==> config.mk <==
export PLATFORM = asap7
export DESIGN_NAME = jzjpcc_fetch_stage
export DESIGN_NICKNAME = d
export VERILOG_FILES = /design/src/rtl/jzjpcc_fetch_stage.sv
export SDC_FILE = /design/constraint.sdc
export NUM_CORES = 1
export LEC_CHECK = 0
export BUFFER_PORTS_ARGS = -buffer_cell BUFx3_ASAP7_75t_R
export CAP_MARGIN = 20
export CORE_ASPECT_RATIO = 0.9
export CORE_MARGIN = 2.5
export CORE_UTILIZATION = 30
export CORNER = TC
export CTS_BUF_LIST = BUFx2_ASAP7_75t_R BUFx4_ASAP7_75t_R BUFx8_ASAP7_75t_R
export CTS_CLUSTER_DIAMETER = 50
export DETAILED_ROUTE_END_ITERATION = 16
export PLACE_DENSITY = 0.49
export SETUP_SLACK_MARGIN = 15.0
export SLEW_MARGIN = 40
export SYNTH_ARGS = -nofsm -noshare
export SYNTH_HDL_FRONTEND = slang
export SYNTH_SLANG_ARGS = --single-unit
==> constraint.sdc <==
# times in ps, capacitances in fF
create_clock -name clock -period 367 [get_ports clock]
set_input_delay 18.35 -clock clock [delete_from_list [all_inputs] [get_ports clock]]
set_output_delay 18.35 -clock clock [all_outputs]
set_load 0.5 [all_outputs]
==> src/rtl/jzjpcc_fetch_stage.sv <==
// rtl/jzjpcc_fetch_stage.sv - RV32 instruction fetch stage: PC, SRAM addressing, 2-entry output buffer
module jzjpcc_fetch_stage #(
    parameter logic [31:0] RESET_PC         = 32'h0000_0000,
    parameter int          INSTR_ADDR_WIDTH = 14
) (
    input  logic                        clock,
    input  logic                        not_reset,
    output logic [INSTR_ADDR_WIDTH-1:0] imem_address,
    input  logic [31:0]                 imem_read_data,
    input  logic                        redirect_valid,
    input  logic [31:0]                 redirect_pc,
    output logic                        out_valid,
    input  logic                        out_ready,
    output logic [31:0]                 out_instruction,
    output logic [31:0]                 out_pc
);

    // Fetch state: next PC to issue and the word currently being read by the SRAM
    logic [31:0] pc;
    logic        inflight;
    logic [31:0] inflight_pc;

    // Output buffer: two {instruction, pc} entries with wrap-around pointers
    logic [31:0] fifo_instr [2];
    logic [31:0] fifo_pc    [2];
    logic        head;
    logic        tail;
    logic [1:0]  count;

    logic [31:0] redirect_addr;
    logic [31:0] issue_addr;
    logic        pop;
    logic        capture;
    logic        issue;
    logic [2:0]  occupancy;

    // Low address bits of a redirect are ignored; the masked value is what gets issued and tracked
    assign redirect_addr = redirect_pc & 32'hFFFF_FFFC;
    assign issue_addr    = redirect_valid ? redirect_addr : pc;
    assign imem_address  = issue_addr[INSTR_ADDR_WIDTH+1:2];

    assign out_valid = (count != 2'd0);
    assign pop       = out_valid & out_ready & ~redirect_valid;
    assign capture   = inflight & ~redirect_valid;

    // Slots already claimed after this edge's pop; issuing only when a slot is free keeps the buffer from overflowing
    assign occupancy = {1'b0, count} + {2'b00, inflight} - {2'b00, pop};
    assign issue     = redirect_valid | (occupancy < 3'd2);

    assign out_instruction = out_valid ? fifo_instr[head] : 32'h0000_0000;
    assign out_pc          = out_valid ? fifo_pc[head]    : 32'h0000_0000;

    // Issue, capture and pop bookkeeping; a redirect flushes the buffer and the inflight word
    always_ff @(posedge clock or negedge not_reset) begin
        if (!not_reset) begin
            pc          <= RESET_PC;
            inflight    <= 1'b0;
            inflight_pc <= 32'h0000_0000;
            head        <= 1'b0;
            tail        <= 1'b0;
            count       <= 2'd0;
            for (int i = 0; i < 2; i++) begin
                fifo_instr[i] <= 32'h0000_0000;
                fifo_pc[i]    <= 32'h0000_0000;
            end
        end else begin
            if (issue) begin
                inflight    <= 1'b1;
                inflight_pc <= issue_addr;
                pc          <= issue_addr + 32'd4;
            end else begin
                inflight    <= 1'b0;
            end

            if (redirect_valid) begin
                head  <= 1'b0;
                tail  <= 1'b0;
                count <= 2'd0;
            end else begin
                if (capture) begin
                    fifo_instr[tail] <= imem_read_data;
                    fifo_pc[tail]    <= inflight_pc;
                    tail             <= ~tail;
                end
                if (pop) begin
                    head <= ~head;
                end
                count <= count + {1'b0, capture} - {1'b0, pop};
            end
        end
    end

endmodule

# Yosys cells after proc, flatten, opt, wreduce, memory -nomap -nowiden
# Cells that the tools add are included.
dict set report op_classes {
  n_addsub 5
  multipliers 0
  n_div 0
  magnitude_cmp 4
  eq_ne 0
  shift 0
  n_mux 19
  n_bitwise 9
  n_reduce_logical 5
}
# op count
set op_table {}
lappend op_table {{$mux W32} 10}
lappend op_table {{$bwmux W64} 2}
lappend op_table {{$add A32 B3 Y32 const B} 1}
lappend op_table {{$demux W32 S1} 1}
lappend op_table {{$reduce_bool A2 Y1} 3}
lappend op_table {{$mux W1} 5}
lappend op_table {{$ge A2 B2 Y1 const B} 2}
lappend op_table {{$not A1 Y2} 2}
lappend op_table {{$add A2 B1 Y3} 1}
lappend op_table {{$and A1 B1 Y1} 3}
lappend op_table {{$lt A3 B2 Y1 const B} 1}
lappend op_table {{$not A1 Y1} 3}
lappend op_table {{$sub A3 B1 Y3} 1}
lappend op_table {{$add A2 B1 Y2} 1}
lappend op_table {{$lt A2 B1 Y1 const B} 1}
lappend op_table {{$mux W2} 1}
lappend op_table {{$reduce_and A2 Y1} 1}
lappend op_table {{$sub A2 B1 Y2} 1}
lappend op_table {{$logic_and A1 B1 Y1} 1}
lappend op_table {{$or A1 B1 Y1} 1}
dict set report word_totals {
  regBits 197
  latch_bits 0
  mem_bits_rw 0
  mem_bits_ro 0
  input_bits 68
  output_inout_bits 79
  wordCells 52
  memories 0
}

# Depth between registers and ports, before layout
# Gate-level depths: netlist of the first run.
dict set report logic_depth {
  word_depth 7
  mapped_depth 10
  mapped_depth_nobuf 8
}

# Worst setup path after synthesis of the first run
# Ideal clock, no wire load.
dict set report synth_path {
  kind {register to register}
  start {reg pc[7]}
  end {reg pc[28]}
  setup_time_ps 18.8
  arrival_time_ps 320.1
  t_required_ps 348.2
  path_slack_ps 28.1
  path_stages_with_launch 8
  n_path_buf 0
  period_less_slack_ps 338.9
  path_cell_list {DFFASRHQNx1 OR3x1 AO222x2 OR3x2 OR3x2 OR3x1 XOR2x2 AO21x2}
}
dict set report synth_between {
  elab_chain_cells 2
}
# item line_no
set synth_rtl {}
lappend synth_rtl {{start, declared} 19} ;# logic [31:0] pc;
lappend synth_rtl {{start signal, assigned} 70} ;# pc <= issue_addr + 32'd4;
lappend synth_rtl {{$mux W32} 39} ;# assign issue_addr = redirect_valid ? redirect_addr : pc;
lappend synth_rtl {{$add A32 B3 Y32} 70}
# Every way passes these cells.
# A chain may end at the register's enable or synchronous reset.

# Final worst setup path of the first run
dict set report layout_path {
  start {reg pc[3]}
  end {reg pc[28]}
}
# Same word-level chain as after synthesis.

==> run metrics, run 1 <==
Post-Syn Area 150 um^2; synthesized flop and latch total 189; Worst setup SP type register; Worst-path clk slew 19 ps; Multi-input gate area 67.5 um^2; Yosys cell types 38; diode count 0; CP Capture Type register; Site Rows 77; power per cell area 11,900 mW/mm^2; pre-CTS WS 14.2 ps; WL M3 1.72 mm; drt total wl 3.80 mm; post-layout min period 340 ps; part of the Yosys area used for sequential elements 0.477; # IOs 147; WL per Instance 2.25 um; Min Hold Slack 6.10 ps; Clock Path Buffers 2; Final Max Tran Viols 0; Starting Density 0.307; fin crit share 0.927; gr ovfl total 0; critical path type reg -> reg; syn_area_per_cell 0.143 um^2; CTS Sinks 189; CTS tree done; GPL Wtd Cong 0.536; Gate Count Post-Synth 1,053; dpl hpwl 2.55 mm; number of global-route vias before repair 9,857; actual slew at the worst max-slew pin 144 ps; Fmax achieved 2940 MHz; setup TNS 0 ps; Sequential cell area 71.6 um^2; RSZ-0062 raised after global routing false; Fillers 2,467; CP Max Fanout 7; M4 wire length 273 um; Max-cap violations 0; async set-reset flop share out of synthesis 1.00; DIE HEIGHT 26.2 um; Global Route Usage Sum 0.0605; Clock Skew 12.3 ps; total die area 750 um^2; most used flip-flop cell after synthesis DFFASRHQNx1; H-tree levels 4; Core Area 489 um^2; CTS buffer count 17; DRC 0; Clock Latency Late Sink 75 ps; P_leak 133 nW; DRT M2 WL 1.66 mm; CP required 422 ps; nets 1,590; largest net degree at the start of global routing 89; final hold violation count 0; YS warnings 1; Worst Hold Class in -> reg; share of cells above drive strength 1 0.412; drt first-iter violations 171; slew margin rel. 0.549; outcome finished, final reports clean; first-pass GRT wire length 5.72 mm; via density per instance 6.61; IO buf count 142; post-route ant nets 0; area grow syn2layout 26.1%; CTS root buf BUFx8; Setup-failing EPs final 0; First-pass DRT Iterations 4; Die W 28.6 um; WP data arrival 395 ps; total power draw 0.00226 W; maximum vdd drop 0.00286 V; vias 11,143; Final WS setup 26.8 ps
## worst paths after layout
kind	start	endpoint	slack [ps]	depth (start not counted)
setup reg to reg	pc[3]	pc[28]	27	7
max in group asynchronous	not_reset	pc[30]	232	6
min in group asynchronous	not_reset	fifo_instr[34]	18	5
hold reg to reg	fifo_pc[56]	fifo_pc[56]	58	1
hold / removal	redirect_pc[24]	inflight_pc[24]	6	4
setup / recovery	pc[3]	pc[28]	27	7
## cell usage after synthesis (3+ instances only)
master       count  area, um^2
INVx1           83        3.63
NAND2x1        148        12.9
BUFx3            3       0.262
AND2x2          76        6.65
OA21x2          65        6.63
BUFx2           88        6.42
NAND3x1          7        1.12
AO21x1         109        9.54
AOI21x1         42        4.90
NOR2x1          63        5.51
OA211x2         69        8.05
OR3x1           18        1.57
AND4x1           6       0.612
OR2x2            9       0.787
OAI21x1          7       0.816
XOR2x2          10        1.60
XNOR2x2         10        1.60
DFFASRHQNx1    189        71.6
AND3x1          17        1.49
OR4x1            3       0.306
AO22x1           8        1.05
## sequential cells by signal, summed over array words and instances (netlist names)
name / count
inflight_pc: 30
fifo_pc: 60
fifo_instr: 64
inflight: 1
tail: 1
pc: 30
count: 2
head: 1
## logic make-up (layout without fill, tap and decap cells)
| group | count (synthesis) | in the layout | synth area share |
|---|---|---|---|
| buffers and inverters | 179 | 468 | 0.0736 |
| AND/OR/NAND/NOR | 354 | 354 | 0.212 |
| AO/OA/AOI/OAI | 309 | 309 | 0.216 |
| flip-flops | 189 | 189 | 0.477 |
| XOR/XNOR | 20 | 20 | 0.0213 |
| other | 2 | 191 | 0.000582 |
## report_power, final
part | internal (W) | switching [W] | leakage, nW | total (W)
sequential | 0.000842 | 0.000129 | 33.6 | 0.000971
combinational | 0.000500 | 0.000392 | 93.9 | 0.000893
clock | 0.000184 | 0.000215 | 5.16 | 0.000398
total | 0.00153 | 0.000737 | 133 | 0.00226
## worst max-delay path: stages (launching register included)
cell         delay, ps
DFFASRHQNx1         71
OR3x1               37
AO22x1              33
OR3x2               51
OR3x2               41
OR3x1               32
XOR2x2              36
AO21x2              20
## layer usage
layer | share of wire | global-route usage
M6 | 0 | 0
M2 | 0.44 | 0.146
M4 | 0.072 | 0.0223
M7 | 0 | 0
M5 | 0.037 | 0.0211
M3 | 0.45 | 0.109
## stage by stage
step,cells,cell area [um^2],util
after floorplan,1242,159,-
after global placement,1482,173,0.353
after detailed placement,1482,173,0.353
after CTS,1665,188,0.384
after global routing,1685,190,0.387
final,1685,190,0.387
## timing repair
action,CTS,global route
endpoints found under the setup margin,8,49
hold buffers,153,18
resized for setup,0,2
setup buffers,2,2
hold endpoints to repair,170,20
## cells in the final DEF (no fill, tap or decap), types with 2 or more instances in the layout
master / n
DFFASRHQNx1: 189
TIEHIx1: 189
BUFx2: 174
BUFx3: 169
NAND2x1: 148
AO21x1: 109
INVx1: 82
AND2x2: 76
OA211x2: 69
OA21x2: 65
NOR2x1: 63
AOI21x1: 42
OR3x1: 18
BUFx8: 18
AND3x1: 17
BUFx6f: 12
XNOR2x2: 10
XOR2x2: 10
OR2x2: 9
AO22x1: 8
OAI21x1: 7
NAND3x1: 7
AND4x1: 6
INVx2: 3
INVx3: 3
OR4x1: 3
OR3x2: 2
OR5x1: 2
NOR3x1: 2
AO32x1: 2
TIELOx1: 2
## final cells by class
type | instances | area share
Multi-Input combinational cell | 683 | 0.356
Clock inverter | 6 | 0.00269
Sequential cell | 189 | 0.378
Tap cell | 154 | 0.0237
Tie cell | 191 | 0.0441
Clock buffer | 22 | 0.0182
Inverter | 85 | 0.0199
Timing Repair Buffer | 355 | 0.157
No activity file was read; power rests on OpenSTA's default activity.
==> run 2: changes to the inputs <==
==> constraint.sdc (replaced) <==
# times in ps, capacitances in fF
create_clock -name clock -period 367 [get_ports clock]
set_input_delay 73.4 -clock clock [delete_from_list [all_inputs] [get_ports clock]]
set_output_delay 73.4 -clock clock [all_outputs]
set_load 0.5 [all_outputs]
==> run metrics, run 2 (synthesis results as in run 1) <==
CTS Sinks 189; commonest non-fill, non-tap cells in the layout BUFx3, DFFASRHQNx1, TIEHIx1; actual slew at the worst max-slew pin 143 ps; WL per Instance 2.39 um; Finished Core Util 0.376; First-pass DRT Iterations 3; DIE HEIGHT 26.2 um; Post-Place Cells 1,524; H-tree levels 4; combinational cell fraction of total power 0.384; critical path type reg -> out; RSZ-0062 raised after global routing true; CP required 294 ps; Fmax achieved 2840 MHz; Worst-path clk slew 20 ps; Pint 0.00150 W; slew margin rel. 0.552; drt first-iter violations 160; post-route ant nets 0; nets 1,469; first-pass GRT wire length 5.49 mm; gr ovfl total 0; maximum vdd drop 0.00278 V; vias 10,590; Top reg by flops fifo_instr; diode count 0; Die W 28.6 um; Site Rows 77; number of global-route vias before repair 9,261; Worst Hold Class in -> async; largest net degree at the start of global routing 58; biggest regs fifo_instr: 64 flops, fifo_pc: 60 flops; CTS root buf BUFx8; Worst setup SP type register; post-layout min period 352 ps; drt total wl 3.75 mm; WP data arrival 279 ps; via density per instance 6.76; Crit. Startpoint head; most common cell after layout, fill and taps aside BUFx3; total die area 750 um^2; P_sw 0.000746 W; Post-Layout Cell Count 1,567; Clock Path Buffers 2; Core Area 489 um^2; Starting Density 0.307; CP Max Fanout 23; Final Max Tran Viols 0; switching share of power 0.332; Clock Latency Late Sink 70 ps; fin crit share 0.959; clock share of power 0.183; final hold violation count 0; CTS tree done; Largest register FFs 64; Max-cap violations 0; dpl hpwl 2.61 mm; area grow syn2layout 22.5%; Clock Skew 5.20 ps; sequential group share of total power 0.433; Global Route Usage Sum 0.0590; CP Capture Type output pin; worst r2r src pc[7]; DRC 0; power per cell area 12,200 mW/mm^2; P_leak 133 nW; Setup-failing EPs final 0; total power draw 0.00225 W; share of cells above drive strength 1 0.364; IO buf count 142; # IOs 147; outcome finished, final reports clean; CTS buffer count 17; GPL Wtd Cong 0.528
## run 2: changes by cell type in the layout (fill, tap and decap cells not counted), moves of 2 or more
cell	delta
BUFx6f	+4
BUFx12f	+6
BUFx3	+35
BUFx2	-172
BUFx10	+2
INVx4	+2
CKINVDCx5p33	+2
BUFx16f	+2
## run 2: cell type report
cell class                 count  area, um^2
clock inverter                12        1.50
tie                          191        8.35
sequential                   189        71.6
fill                        2434         305
tap                          154        4.49
clock buffer                  19        3.12
inverter                      85        3.76
multi-input combinational    683        67.6
timing repair buffer         234        23.7
## run 2: path summary, 6_finish.rpt
kind                                       end  cells after the start  slack, ps
max                        out_instruction[30]                      5         15
min                                       head                      1         17
max reg2reg                             pc[25]                      8         24
min reg2reg                        fifo_pc[35]                      1         58
max in group asynchronous       fifo_instr[19]                      2        251
min in group clock              fifo_instr[13]                      2         21
## run 2: timing repair
action / 4_1_cts / 5_1_grt
hold endpoints to repair: 0 / 0
setup buffers: 3 / 3
gates resized for setup: 12 / 20
pin swaps: 0 / 2
cloned: 1 / 5
hold buffers: 0 / 0
setup endpoints to repair: 57 / 57
## run 2: routing by layer
layer,wire [um],GRT usage
M7,0,0
M6,0,0
M5,130,0.0188
M4,302,0.0245
M3,1680,0.107
M2,1630,0.140
## run 2: power by group through the flow
| stage | clock, W | sequential [W] | combinational, W |
|---|---|---|---|
| global placement | 0 | 0.000991 | 0.000841 |
| global route | 0.000443 | 0.000987 | 0.000919 |
| finish | 0.000412 | 0.000974 | 0.000863 |
| floorplan | 0 | 0.000972 | 0.000634 |
| detailed placement | 0 | 0.000992 | 0.000845 |
| CTS | 0.000424 | 0.000976 | 0.000858 |
## run 2: stage by stage
step	TNS [ps]	hold slack (ps)	setup slack (ps)	area [um^2]
final	0	16.7	15.0	184
after global routing	0	12.7	4.19	184
after CTS	0	12.1	13.5	182
after detailed placement	-141	59.0	-18.5	177
after global placement	-133	58.7	-18.4	177
after floorplan	0	52.2	12.8	159
## run 2: worst max-delay path, stage by stage (launching register included)
cell         delay, ps
DFFASRHQNx1         71
BUFx10              36
BUFx12f             24
NAND2x1             19
OA211x2             28
BUFx3               17
==> run 3: changes to the inputs <==
==> constraint.sdc (replaced) <==
# times in ps, capacitances in fF
create_clock -name clock -period 367 [get_ports clock]
set_input_delay 36.7 -clock clock [delete_from_list [all_inputs] [get_ports clock]]
set_output_delay 36.7 -clock clock [all_outputs]
set_load 0.5 [all_outputs]
==> run metrics, run 3 (synthesis results as in run 1) <==
dpl hpwl 2.46 mm; Clock Path Buffers 2; Worst-path clk slew 20 ps; post-layout min period 362 ps; Sequential cell area 71.6 um^2; worst r2r src pc[3]; WP data arrival 325 ps; internal reg-to-reg setup slack 29 ps; CTS Sinks 189; CTS tree done; Core Area 489 um^2; RSZ-0062 raised after global routing true; number of global-route vias before repair 9,401; CTS root buf BUFx8; WL per Instance 2.32 um; IO buf count 142; maximum vdd drop 0.00272 V; slew margin rel. 0.577; Fillers 2,428; Clock Skew 11.1 ps; power per cell area 12,200 mW/mm^2; outcome finished, final reports clean; DIE HEIGHT 26.2 um; Multi-input gate area 69.0 um^2; biggest regs fifo_instr: 64 flops, fifo_pc: 60 flops; setup TNS 0 ps; Clock Latency Late Sink 75 ps; Global Route Usage Sum 0.0588; via density per instance 6.64; largest net degree at the start of global routing 109; Crit. Startpoint count[0]; nets 1,505; Fmax achieved 2770 MHz; post-route ant nets 0; CP Max Fanout 65; Starting Density 0.307; Post-Layout Cell Count 1,604; GPL Wtd Cong 0.539; Max-cap violations 0; total power draw 0.00229 W; total die area 750 um^2; Die W 28.6 um; actual slew at the worst max-slew pin 135 ps; First-pass DRT Iterations 3; DRC 0; # IOs 147; Post-Place Cells 1,485; Worst Hold Class in -> reg; H-tree levels 4; commonest non-fill, non-tap cells in the layout DFFASRHQNx1, TIEHIx1, BUFx3; CTS buffer count 17; diode count 0; Finished Core Util 0.383; drt first-iter violations 188; P_leak 133 nW; CP required 330 ps; Largest register FFs 64; critical path type reg -> out; drt total wl 3.73 mm; vias 10,651; HP Start redirect_pc[21]; area grow syn2layout 24.6%; CP Capture Type output pin; first-pass GRT wire length 5.55 mm; final hold violation count 0; Top reg by flops fifo_instr; gr ovfl total 0; Site Rows 77; Final Max Tran Viols 0; fin crit share 0.985; Setup-failing EPs final 0; Worst setup SP type register; share of cells above drive strength 1 0.397
-- run 3: cell types whose count changed in the layout (fill, tap and decap cells not counted), moves of 2 or more --
cell,change
BUFx2,+76
BUFx3,-33
NAND2x1,-24
NAND2x2,+24
BUFx12f,-6
BUFx24,+2
BUFx6f,-2
BUFx8,+2
INVx3,+2
INVx4,-2
-- run 3: cell type report --
type	instances	share of cell area
multi-input combinational	683	0.368
clock buffer	21	0.0191
tap	154	0.0240
tie	191	0.0446
clock inverter	11	0.00763
inverter	85	0.0201
timing repair buffer	270	0.134
sequential	189	0.383
-- run 3: worst paths after layout --
check | to | cells after the start
worst max-delay path | out_pc[2] | 4
worst min-delay path | inflight_pc[21] | 4
worst max register to register | pc[28] | 7
worst min register to register | fifo_pc[54] | 1
max in group asynchronous | pc[19] | 5
min in group asynchronous | fifo_instr[28] | 4
-- run 3: power breakdown --
| group | internal [W] | total [W] | switching [W] |
|---|---|---|---|
| combinational | 0.000488 | 0.000872 | 0.000383 |
| clock | 0.000202 | 0.000438 | 0.000235 |
| sequential | 0.000841 | 0.000982 | 0.000141 |
| total | 0.00153 | 0.00229 | 0.000760 |
-- run 3: what timing repair did --
action / in CTS / in global routing
setup endpoints to repair: 0 / 54
hold endpoints to repair: 125 / 18
setup buffers: 0 / 5
hold buffers: 68 / 9
resized for setup: 0 / 27
-- run 3: critical path, cell delays in order, from the launching register on --
cell and delay [ps]:
DFFASRHQNx1 76, NAND2x1 17, BUFx6f 33, OA211x2 74
BUFx3 21
-- run 3: layer usage --
layer | wire, um | GRT usage | vias up | part of all wire
M1 | - | - | 4036 | -
M2 | 1660 | 0.145 | 6095 | 0.44
M3 | 1650 | 0.102 | 417 | 0.44
M4 | 289 | 0.0236 | 103 | 0.078
M5 | 130 | 0.0192 | 0 | 0.035
M6 | 0 | 0 | 0 | 0
M7 | 0 | 0 | - | 0
-- run 3: metrics by stage --
step,setup slack (ps),hold slack [ps],instance area [um^2]
detailed placement,2.56,58.8,173
global placement,5.08,58.5,173
CTS,17.7,0.00788,183
global route,-17.1,0.565,187
floorplan,28.1,15.5,159
finish,5.39,6.77,187
